==> config.mk <==
export PLATFORM = ihp-sg13g2
export DESIGN_NAME = apa102_frame_rx
export DESIGN_NICKNAME = d
export VERILOG_FILES = /design/src/rtl/apa102_pkg.sv /design/src/rtl/apa102_rx_sync.sv /design/src/rtl/apa102_frame_rx.sv
export SDC_FILE = /design/constraint.sdc
export NUM_CORES = 1
export LEC_CHECK = 0
export BUFFER_PORTS_ARGS = -buffer_cell sg13g2_buf_2
export CELL_PAD_IN_SITES_DETAIL_PLACEMENT = 1
export CELL_PAD_IN_SITES_GLOBAL_PLACEMENT = 2
export CORE_UTILIZATION = 40
export DETAILED_ROUTE_END_ITERATION = 10
export PLACE_DENSITY = 0.85
export SYNTH_ARGS = -nofsm -noshare
export SYNTH_HDL_FRONTEND = slang
export SYNTH_SLANG_ARGS = --single-unit
==> constraint.sdc <==
create_clock -name clk -period 2.9 [get_ports clk]
set_input_delay 0.29 -clock clk [delete_from_list [all_inputs] [get_ports clk]]
set_output_delay 0.29 -clock clk [all_outputs]
set_load 0.02 [all_outputs]
==> src/rtl/apa102_pkg.sv <==
// rtl/apa102_pkg.sv - shared constants and state encoding for the APA102 stream receiver
package apa102_pkg;
  localparam int          START_ZEROS = 32;
  localparam int          WORD_BITS   = 32;
  localparam logic [2:0]  LED_HDR     = 3'b111;
  localparam logic [31:0] END_WORD    = 32'hFFFF_FFFF;

  typedef enum logic [1:0] {HUNT, ARMED, DATA} rx_state_t;
endpackage

==> src/rtl/apa102_rx_sync.sv <==
// rtl/apa102_rx_sync.sv - sck/mosi synchroniser with sck rising-edge pulse and aligned mosi bit
module apa102_rx_sync (
  input  logic clk,
  input  logic reset,
  input  logic i_sck,
  input  logic i_mosi,
  output logic o_sck_rise,
  output logic o_mosi_bit
);
  logic [2:0] r_sck;
  logic [1:0] r_mosi;

  always_ff @(posedge clk or posedge reset) begin
    if (reset) begin
      r_sck  <= '0;
      r_mosi <= '0;
    end else begin
      r_sck  <= {r_sck[1:0], i_sck};
      r_mosi <= {r_mosi[0], i_mosi};
    end
  end

  // mosi is taken from the same synchroniser depth as the sck level that fires the edge
  assign o_sck_rise = r_sck[1] & ~r_sck[2];
  assign o_mosi_bit = r_mosi[1];
endmodule

==> src/rtl/apa102_frame_rx.sv <==
// rtl/apa102_frame_rx.sv - APA102 frame decoder; APA102_RX_STATS_EN adds frame/error counters
module apa102_frame_rx
  import apa102_pkg::*;
#(
  parameter int MAX_LEDS    = 16,
  parameter int IDX_W       = 5,
  parameter int TIMEOUT_CYC = 4096
) (
  input  logic             clk,
  input  logic             reset,
  input  logic             i_sck_in,
  input  logic             i_mosi_in,
  output logic             o_led_valid,
  output logic [IDX_W-1:0] o_led_idx,
  output logic [4:0]       o_led_bright,
  output logic [7:0]       o_led_blue,
  output logic [7:0]       o_led_green,
  output logic [7:0]       o_led_red,
  output logic             o_frame_done,
  output logic [IDX_W-1:0] o_frame_len,
  output logic             o_hdr_err,
  output logic             o_frame_abort
`ifdef APA102_RX_STATS_EN
  ,
  output logic [15:0]      o_frame_cnt,
  output logic [15:0]      o_err_cnt
`endif
);
  localparam int TMO_W = $clog2(TIMEOUT_CYC + 1);

  logic             w_rise;
  logic             w_bit;
  logic [31:0]      w_word;

  rx_state_t        r_state, w_state_nxt;
  logic [5:0]       r_zero_cnt, w_zero_nxt;
  logic [5:0]       r_bit_cnt, w_bit_nxt;
  logic [30:0]      r_shift, w_shift_nxt;
  logic [IDX_W-1:0] r_led_cnt, w_led_nxt;
  logic [TMO_W-1:0] r_tmo_cnt, w_tmo_nxt;
  logic             w_led_valid, w_frame_done, w_hdr_err, w_abort;

  apa102_rx_sync u_sync (
    .clk        (clk),
    .reset      (reset),
    .i_sck      (i_sck_in),
    .i_mosi     (i_mosi_in),
    .o_sck_rise (w_rise),
    .o_mosi_bit (w_bit)
  );

  assign w_word = {r_shift, w_bit};

  always_ff @(posedge clk or posedge reset) begin
    if (reset) begin
      r_state    <= HUNT;
      r_zero_cnt <= '0;
      r_bit_cnt  <= '0;
      r_shift    <= '0;
      r_led_cnt  <= '0;
      r_tmo_cnt  <= '0;
    end else begin
      r_state    <= w_state_nxt;
      r_zero_cnt <= w_zero_nxt;
      r_bit_cnt  <= w_bit_nxt;
      r_shift    <= w_shift_nxt;
      r_led_cnt  <= w_led_nxt;
      r_tmo_cnt  <= w_tmo_nxt;
    end
  end

  always_comb begin
    w_state_nxt  = r_state;
    w_zero_nxt   = r_zero_cnt;
    w_bit_nxt    = r_bit_cnt;
    w_shift_nxt  = r_shift;
    w_led_nxt    = r_led_cnt;
    w_tmo_nxt    = r_tmo_cnt;
    w_led_valid  = 1'b0;
    w_frame_done = 1'b0;
    w_hdr_err    = 1'b0;
    w_abort      = 1'b0;
    case (r_state)
      HUNT: begin
        if (w_rise) begin
          if (w_bit) begin
            w_zero_nxt = '0;
          end else if (r_zero_cnt < 6'(START_ZEROS)) begin
            w_zero_nxt = r_zero_cnt + 6'd1;
            if (r_zero_cnt == 6'(START_ZEROS - 1)) w_state_nxt = ARMED;
          end
        end
      end
      ARMED: begin
        // the first 1 after the start frame is bit 31 of LED word 0
        if (w_rise && w_bit) begin
          w_state_nxt = DATA;
          w_bit_nxt   = 6'd1;
          w_shift_nxt = w_word[30:0];
          w_led_nxt   = '0;
          w_tmo_nxt   = '0;
        end
      end
      DATA: begin
        if (w_rise) begin
          w_tmo_nxt   = '0;
          w_shift_nxt = w_word[30:0];
          if (r_bit_cnt == 6'(WORD_BITS - 1)) begin
            w_bit_nxt = '0;
            if (w_word == END_WORD) begin
              w_frame_done = 1'b1;
              w_state_nxt  = HUNT;
              w_zero_nxt   = '0;
            end else if (w_word[31:29] == LED_HDR) begin
              if (r_led_cnt == IDX_W'(MAX_LEDS)) begin
                w_abort     = 1'b1;
                w_state_nxt = HUNT;
                w_zero_nxt  = '0;
              end else begin
                w_led_valid = 1'b1;
                w_led_nxt   = r_led_cnt + 1'b1;
              end
            end else begin
              // an all-zero word doubles as a fresh start frame
              w_hdr_err   = 1'b1;
              w_abort     = 1'b1;
              w_state_nxt = (w_word == 32'd0) ? ARMED : HUNT;
              w_zero_nxt  = '0;
            end
          end else begin
            w_bit_nxt = r_bit_cnt + 6'd1;
          end
        end else if (r_tmo_cnt == TMO_W'(TIMEOUT_CYC - 1)) begin
          w_abort     = 1'b1;
          w_state_nxt = HUNT;
          w_zero_nxt  = '0;
          w_tmo_nxt   = '0;
        end else begin
          w_tmo_nxt = r_tmo_cnt + 1'b1;
        end
      end
      default: w_state_nxt = HUNT;
    endcase
  end

  always_ff @(posedge clk or posedge reset) begin
    if (reset) begin
      o_led_valid   <= 1'b0;
      o_led_idx     <= '0;
      o_led_bright  <= '0;
      o_led_blue    <= '0;
      o_led_green   <= '0;
      o_led_red     <= '0;
      o_frame_done  <= 1'b0;
      o_frame_len   <= '0;
      o_hdr_err     <= 1'b0;
      o_frame_abort <= 1'b0;
    end else begin
      o_led_valid   <= w_led_valid;
      o_frame_done  <= w_frame_done;
      o_hdr_err     <= w_hdr_err;
      o_frame_abort <= w_abort;
      if (w_led_valid) begin
        o_led_idx    <= r_led_cnt;
        o_led_bright <= w_word[28:24];
        o_led_blue   <= w_word[23:16];
        o_led_green  <= w_word[15:8];
        o_led_red    <= w_word[7:0];
      end
      if (w_frame_done) o_frame_len <= r_led_cnt;
    end
  end

`ifdef APA102_RX_STATS_EN
  always_ff @(posedge clk or posedge reset) begin
    if (reset) begin
      o_frame_cnt <= '0;
      o_err_cnt   <= '0;
    end else begin
      if (w_frame_done && o_frame_cnt != 16'hFFFF) o_frame_cnt <= o_frame_cnt + 16'd1;
      if (w_abort && o_err_cnt != 16'hFFFF) o_err_cnt <= o_err_cnt + 16'd1;
    end
  end
`endif
endmodule

==> out/results.txt, run 1 <==
ANT cells: 0
CP startpoint kind: flip-flop
Top post-synthesis cells by area: dfrbpq_1 (63%), mux2_1 (14%), o21ai_1 (2.2%)
DRC errors left: 0
Layout Cells excl Fill: 469
Power per Cell Area: 339 nW/µm²
Commonest cells post-synth: dfrbpq_1 (111), mux2_1 (68), nand2_1 (23)
N_taps: 0
Worst hold start: i_sck_in
Clock-pin slew on the worst setup and hold paths: 30 ps
Max-cap violations: 0
# port buffers: 46
Arr. time, crit path: 1880 ps
Crit path required time: 3070 ps
CORE AREA: 21000 µm²
Worst setup margin: 1190 ps
Die Wd: 182 µm
Area Overhead vs Synth: 15.2%
Reg2Reg Depth: 7
DIE AREA: 33100 µm²
Seq/Total Area, Yosys: 63.0%
Cell Area, Placed: 9180 µm²
Vias: 3072
Min-delay worst type: in2reg
I/O Pins: 47
Finished Cell Area: 9930 µm²
Grt total ovfl: 0
First-pass GRT wire length: 22400 µm
Share of layout cells above drive strength 1: 14.7%
Clock period minus final worst setup slack: 1710 ps
Synth cell types: 30
Largest net degree at the start of global routing: 17
Placed insts: 451
RSZ-0062 raised after global routing: no
Hold Fails Final Rpt: 0
Clock latency on the worst-skew pair: 300 ps
Hold Path Stages: 1
Critical path type: reg2reg
Yosys top cell by area: dfrbpq_1
Yosys warnings: 1
Yosys reg bits: 111
Initial antenna violation count: 0
Setup WS pre-CTS: 1180 ps
Max Buffers Root-to-Sink: 2
GPL Wtd Cong: 0.458
Iter 0 DRT Violations: 185
Via density: 6.55
Worst setup EP type: flip-flop
Mapped Cells: 382
Clock skew: 4.22 ps
Post-CTS Resized: 0
Most frequent cell after synthesis: dfrbpq_1
Routed Wire Length: 14000 µm
Relative slew slack: 81.1%
Worst Path Max Fanout: 8
CTS tree: done
FF+latch area: 5440 µm²
Post-Syn Area: 8630 µm²
Nets@finish: 474
Final period utilization: 58.8%
Post-CTS setup buffers: 0
RR Endpoint: o_led_idx[2]
Failing checks: fanout limit
Post-layout util: 47.2%
Final Setup Violations: 0
Wirelength per Cell: 29.8 µm
R2R Path Start: r_shift[23]
First-pass DRT Iterations: 4
Max-fanout violation count: 1
Outcome: finished, violations left
Post-synth top flop: dfrbpq_1
Syn Nets: 386
Hold Buf Count CTS: 0
Peak supply drop: 1.88 mV
DP Wirelength: 10600 µm
R2R Setup Slk: 1190 ps
Mean post-synth cell area: 22.6 µm²
Initial core utilization: 41.0%
Synth top area share: 63.0%
Footprint of the multi-input gates: 3010 µm²
Total track usage: 5.99%
Filler instances: 1309
Measured slew at the worst slew-check pin: 473 ps
LEAKAGE: 717 nW
CTS root buf: buf_8
Hold endpoint: u_sync.r_sck[0]
Num rows: 38
Post-route setup TNS: 0 ps
DRT antenna net count: 0
Die Y-Extent: 182 µm
Vias in the first global route: 3246
CTS Sinks: 111
H-tree Lvls: 4
Final Max Tran Viols: 0
Number of CTS-inserted buffers: 17
F_max: 586 MHz
-- sequential cells by signal, indices dropped and copies added, names as in the netlist --
register / flops
u_sync.r_mosi: 2
o_led_idx: 5
o_led_valid: 1
o_led_green: 8
r_zero_cnt: 6
r_state: 2
o_hdr_err: 1
r_led_cnt: 5
r_bit_cnt: 6
o_frame_done: 1
o_led_blue: 8
u_sync.r_sck: 3
o_led_bright: 5
o_frame_abort: 1
r_shift: 31
o_frame_len: 5
o_led_red: 8
r_tmo_cnt: 13
-- metal layers --
layer / part of all wire [%] / GRT usage, % / routed length, µm
Metal2: 57 / 16.5 / 7900
Metal3: 41 / 8.40 / 5680
Metal4: 2.7 / 0 / 375
Metal5: 0 / 0 / 0
-- stage by stage --
step	hold WS (ps)	total power [mW]
2_1_floorplan	184	2.15
4_1_cts	62.9	3.41
5_1_grt	53.7	3.46
3_5_place_dp	186	2.16
6_report	83.8	3.37
3_3_place_gp	187	2.15
-- cell families after synthesis --
| group | count (synthesis) | synth area share (%) |
|---|---|---|
| and+or+nand+nor | 123 | 13.3 |
| AOI/OAI and AO/OA | 42 | 4.80 |
| DFF | 111 | 63.0 |
| xor gates and xnor gates | 15 | 2.52 |
| muxes | 68 | 14.3 |
| buffers and inverters | 23 | 2.04 |
-- report_power, final --
part | switching (mW) | total (mW) | internal (mW)
combinational | 0.0298 | 0.0437 | 0.0138
clock | 0.407 | 1.23 | 0.826
sequential | 0.00585 | 2.09 | 2.09
-- layout by cell type (no fill, tap or decap), drive strengths merged --
cell	n
mux2	68
and4	2
nand3	10
nor4	12
nor2	23
o21ai	21
nand2	23
or3	2
nand3b	3
nand4	14
nand2b	6
dfrbpq	111
a21o	6
a21oi	14
inv	13
a221oi	1
xnor2	6
and3	3
buf	97
xor2	9
nor2b	8
and2	9
nor3	8
-- cell type report --
type / instances / share of cell area (%)
clock inverters: 1 / 0.0548
repair buffers: 80 / 6.68
inverters: 12 / 0.658
clock buffers: 17 / 7.54
multi-input cells: 248 / 30.3
flip-flops and latches: 111 / 54.7
-- worst max-delay path by stage --
stage	start	to	slack [ps]	depth (start not counted)
after global routing	r_shift[23]	o_led_blue[1]	1010	7
final	r_shift[23]	o_led_idx[2]	1190	7
after global placement	r_shift[23]	o_led_idx[4]	1180	7
after floorplan	reset	o_frame_abort	500	1
after detailed placement	r_shift[23]	o_led_idx[2]	1180	7
after CTS	r_shift[23]	o_led_idx[2]	1150	7
-- worst max-delay path, cell delays in order, from the launching register on --
cell      delay, ps
dfrbpq_1        240
nand4_1         180
nor4_2          270
a21oi_2         140
nand2b_1        110
buf_1           200
buf_1           240
mux2_1          210
(Power assumes the default switching activity.)
==> run 2, diff against run 1 <==
--- a/config.mk
+++ b/config.mk
@@ -8,7 +8,7 @@
 export BUFFER_PORTS_ARGS = -buffer_cell sg13g2_buf_2
 export CELL_PAD_IN_SITES_DETAIL_PLACEMENT = 1
 export CELL_PAD_IN_SITES_GLOBAL_PLACEMENT = 2
-export CORE_UTILIZATION = 40
+export CORE_UTILIZATION = 38
 export DETAILED_ROUTE_END_ITERATION = 10
 export PLACE_DENSITY = 0.85
 export SYNTH_ARGS = -nofsm -noshare
==> constraint.sdc (replaced) <==
create_clock -name clk -period 1.4 [get_ports clk]
set_input_delay 0.14 -clock clk [delete_from_list [all_inputs] [get_ports clk]]
set_output_delay 0.14 -clock clk [all_outputs]
set_load 0.02 [all_outputs]
==> run 2 against run 1 <==
Against the previous run: the run ends with fanout limit, setup timing unresolved; cell area rose by 8.6%; register-to-register slack got worse by 1200 ps; worst hold slack better by 110 ps; first-iteration DRC count is 18% lower; critical endpoint is now r_led_cnt[3]; largest power group unchanged.
==> out/results.txt, run 2 (synthesis gave the netlist of run 1 again) <==
Grt total ovfl: 0
Clock latency on the worst-skew pair: 290 ps
DP Wirelength: 11900 µm
CTS root buf: buf_8
Max-fanout violation count: 1
Sw Share: 13.5%
Layout Cells excl Fill: 539
Hold Fails Final Rpt: 0
I/O Pins: 47
DRT antenna net count: 0
DRC errors left: 0
DIE AREA: 34500 µm²
Failing checks: fanout limit, setup timing
Crit path required time: 1580 ps
Total track usage: 6.25%
Via density: 6.22
Fin Hold WS: 193 ps
Iter 0 DRT Violations: 152
Arr. time, crit path: 1610 ps
Worst Path Max Fanout: 3
Measured slew at the worst slew-check pin: 235 ps
Largest register FFs: 31
Clock Power Share: 36.7%
Vias in the first global route: 3578
Worst hold start: u_sync.r_sck[0]
F_max: 697 MHz
Num rows: 39
Worst setup margin: -34.4 ps
Critical Path Start: r_shift[13]
Clock-pin slew on the worst setup and hold paths: 30 ps
CTS Sinks: 111
Most common cell after layout, fill and taps aside: dfrbpq_1
RSZ-0062 raised after global routing: yes
Switch Pwr: 0.944 mW
Vias: 3355
Area Overhead vs Synth: 25.1%
Seq pwr share: 61.8%
Largest net degree at the start of global routing: 17
Wirelength per Cell: 29.1 µm
Die Y-Extent: 186 µm
Reg with most FFs: r_shift
Post-route setup TNS: -84.3 ps
CORE AREA: 22100 µm²
Outcome: finished, violations left
Final period utilization: 102%
Clock skew: 4.86 ps
CP startpoint kind: flip-flop
Placed insts: 506
Clock period minus final worst setup slack: 1430 ps
N_taps: 0
Final Max Tran Viols: 0
Comb pwr share: 1.5%
Routed Wire Length: 15700 µm
ANT cells: 0
Max Buffers Root-to-Sink: 2
Critical path type: reg2reg
First-pass DRT Iterations: 4
Most frequent cells in the layout: dfrbpq_1 (109), buf_1 (79), mux2_1 (68)
Power per Cell Area: 650 nW/µm²
Total power: 7.01 mW
Post-layout util: 48.7%
Initial core utilization: 38.9%
Final Setup Violations: 5
Number of CTS-inserted buffers: 17
LEAKAGE: 737 nW
Relative slew slack: 90.6%
Peak supply drop: 5.59 mV
Share of layout cells above drive strength 1: 18.6%
Min-delay worst type: reg2reg
Setup WS pre-CTS: -61.6 ps
H-tree Lvls: 4
Cell Area, Placed: 9660 µm²
CTS tree: done
# port buffers: 46
R2R Path Start: r_shift[13]
Die Wd: 186 µm
Biggest regs: r_shift (31), r_tmo_cnt (13)
Finished Cell Area: 10800 µm²
Initial antenna violation count: 0
Nets@finish: 544
First-pass GRT wire length: 24600 µm
Worst setup EP type: flip-flop
GPL Wtd Cong: 0.448
Max-cap violations: 0
Internal Power: 6.07 mW
[run 2: repair_timing]
item,4_1_cts,5_1_grt
hold endpoints to repair,2,0
setup buffers,2,11
pin swaps,2,9
endpoints found under the setup margin,28,52
hold buffers,2,0
resized for setup,1,23
[run 2: path summary, 6_finish.rpt]
| path | end | slack [ps] | cells past startpoint |
|---|---|---|---|
| worst max-delay path | r_led_cnt[3] | -30 | 8 |
| worst min-delay path | u_sync.r_sck[1] | 190 | 0 |
| worst max register to register | r_led_cnt[3] | -30 | 8 |
| worst min register to register | u_sync.r_sck[1] | 190 | 0 |
| max in group asynchronous | r_shift[5] | 830 | 4 |
| min in group asynchronous | r_shift[22] | 260 | 3 |
[run 2: layout make-up]
cell class,count,area (µm²)
clock buffers,17,749
clock inverters,1,5.44
fillers,1378,11400
inverters,12,67.1
multi-input cells,248,3040
flip-flops and latches,111,5440
repair buffers,150,1490
[run 2: routing by layer]
| metal | share of wire, % | track usage, % | wire [µm] | vias to the layer above |
|---|---|---|---|---|
| Metal4 | 1.5 | 0 | 228 | 0 |
| Metal2 | 59 | 17.0 | 9300 | 1556 |
| Metal5 | 0 | 0 | 0 | - |
| Metal3 | 39 | 8.91 | 6160 | 31 |
| Metal1 | - | - | - | 1768 |
[run 2: power by group through the flow]
stage	clock network [mW]	logic, mW	registers, mW
finish	2.58	0.105	4.33
global route	2.72	0.118	4.33
global placement	0	0.0931	4.37
detailed placement	0	0.0970	4.37
CTS	2.62	0.101	4.33
floorplan	0	0.0596	4.37
[run 2: worst max-delay path: stages (launching register included)]
cell and delay (ps):
dfrbpq_1 180, nand4_1 180, nor4_2 270, buf_2 150, nand4_1 180, nand4_1 130, buf_1 100, xnor2_1 90
nor2_1 40
==> run 3, diff against run 2 <==
--- a/config.mk
+++ b/config.mk
@@ -5,11 +5,11 @@
 export SDC_FILE = /design/constraint.sdc
 export NUM_CORES = 1
 export LEC_CHECK = 0
-export BUFFER_PORTS_ARGS = -buffer_cell sg13g2_buf_2
 export CELL_PAD_IN_SITES_DETAIL_PLACEMENT = 1
 export CELL_PAD_IN_SITES_GLOBAL_PLACEMENT = 2
-export CORE_UTILIZATION = 38
+export CORE_UTILIZATION = 40
 export DETAILED_ROUTE_END_ITERATION = 10
+export DONT_BUFFER_PORTS = 1
 export PLACE_DENSITY = 0.85
 export SYNTH_ARGS = -nofsm -noshare
 export SYNTH_HDL_FRONTEND = slang
==> run 3 against run 2 <==
Against the previous run: the flow still finishes with violations (fanout limit, setup timing); sequential share of layout area grew 2.7 points; routed wire length shrank 2.2%; cell count shrank 9.5%; cell area shrank 5.1%; first-iteration DRC count grew 11%; clock power is essentially flat; via count shrank 5.6%; critical path type unchanged; critical endpoint is now r_zero_cnt[3].
==> out/results.txt, run 3 (synthesis gave the netlist of run 1 again) <==
Outcome: finished, violations left
Failing checks: fanout limit, setup timing
Critical Path Start: r_shift[8]
GPL Wtd Cong: 0.451
Via density: 6.49
RSZ-0062 raised after global routing: yes
Max-cap violations: 0
Biggest regs: r_shift (31), r_tmo_cnt (13)
N_taps: 0
H-tree Lvls: 4
Clock period minus final worst setup slack: 1450 ps
DP Wirelength: 11100 µm
Hold Fails Final Rpt: 0
Clock-pin slew on the worst setup and hold paths: 30 ps
LEAKAGE: 702 nW
R2R Path Start: r_shift[8]
Crit path required time: 1570 ps
ANT cells: 0
Placed insts: 452
Die Y-Extent: 182 µm
DIE AREA: 33100 µm²
Most frequent cells in the layout: dfrbpq_1 (109), buf_1 (76), mux2_1 (68)
F_max: 690 MHz
DRC errors left: 0
DRT antenna net count: 0
Worst setup margin: -49.2 ps
Finished Cell Area: 10200 µm²
Measured slew at the worst slew-check pin: 262 ps
CP startpoint kind: flip-flop
Largest register FFs: 31
Vias: 3166
Routed Wire Length: 15300 µm
CTS Sinks: 111
Reg with most FFs: r_shift
CORE AREA: 21000 µm²
Final period utilization: 104%
Total track usage: 6.43%
R2R Setup Slk: -50 ps
Wirelength per Cell: 31.4 µm
First-pass GRT wire length: 24000 µm
Max Buffers Root-to-Sink: 2
Peak supply drop: 8.48 mV
Number of CTS-inserted buffers: 17
Most common cell after layout, fill and taps aside: dfrbpq_1
Final Setup Violations: 21
CTS tree: done
Worst Path Max Fanout: 5
Clock latency on the worst-skew pair: 310 ps
Area Overhead vs Synth: 18.7%
Share of layout cells above drive strength 1: 11.1%
First-pass DRT Iterations: 4
Final Max Tran Viols: 0
Max-fanout violation count: 1
Iter 0 DRT Violations: 169
Clock skew: 18.6 ps
Die Wd: 182 µm
Filler instances: 1297
Vias in the first global route: 3401
Relative slew slack: 89.5%
Cell Area, Placed: 9160 µm²
Arr. time, crit path: 1620 ps
I/O Pins: 47
# port buffers: 0
CTS root buf: buf_8
Largest net degree at the start of global routing: 17
Worst setup EP type: flip-flop
Power per Cell Area: 684 nW/µm²
Total power: 7.00 mW
Num rows: 38
Nets@finish: 493
Min-delay worst type: in2async
Layout Cells excl Fill: 488
Critical path type: reg2reg
Initial antenna violation count: 0
Initial core utilization: 41.0%
Grt total ovfl: 0
## run 3: cell types whose count changed in the layout (fill, tap and decap cells not counted), sizes merged
cell | previous run | this run
buf | 165 | 114
## run 3: path summary, 6_finish.rpt
check	cells after the start	endpoint
max	8	r_zero_cnt[3]
min in group clk	0	u_sync.r_sck[1]
max in group asynchronous	3	r_shift[4]
min	1	r_shift[6]
max reg2reg	8	r_zero_cnt[3]
min reg2reg	0	u_sync.r_sck[1]
## run 3: worst max-delay path, cell delays in order, from the launching register on
cell and delay (ps):
dfrbpq_2 200, nand4_1 240, nor4_2 140, buf_2 130
a21oi_2 80, a221oi_1 180, buf_2 160, o21ai_1 70
mux2_1 130
## run 3: report_power, final
group | switching, mW | total [mW] | internal, mW
Combinational | 0.0678 | 0.104 | 0.0362
Clock | 0.855 | 2.57 | 1.71
Sequential | 0.00982 | 4.33 | 4.32
## run 3: area by class of cell
class / instances / area, µm² / area share [%]
flip-flops and latches: 111 / 5440 / 53.2
multi-input cells: 248 / 3050 / 29.8
repair buffers: 99 / 920 / 8.99
clock buffers: 17 / 749 / 7.32
inverters: 12 / 67.1 / 0.656
clock inverters: 1 / 5.44 / 0.0532
## run 3: layer usage
layer   GRT usage [%]  routed length (µm)
Metal5              0                   0
Metal4         0.0679                 170
Metal3           8.82                5900
Metal2           17.9                9270
## run 3: metrics by stage
stage	hold slack [ps]	setup TNS, ps	worst slack, ps	utilization [%]
2_1_floorplan	172	0	79.8	-
3_3_place_gp	173	0	2.57	43.6
3_5_place_dp	173	-790	-68.9	43.6
4_1_cts	46.7	-188	-37.0	47.6
5_1_grt	0.717	-4040	-192	48.7
6_report	42.8	-338	-49.2	48.7
## run 3: what timing repair did
action,in CTS,in global routing
hold endpoints to repair,2,0
setup buffers,5,11
hold buffers,2,0
resized for setup,8,16
pin swaps,6,7
endpoints found under the setup margin,50,57
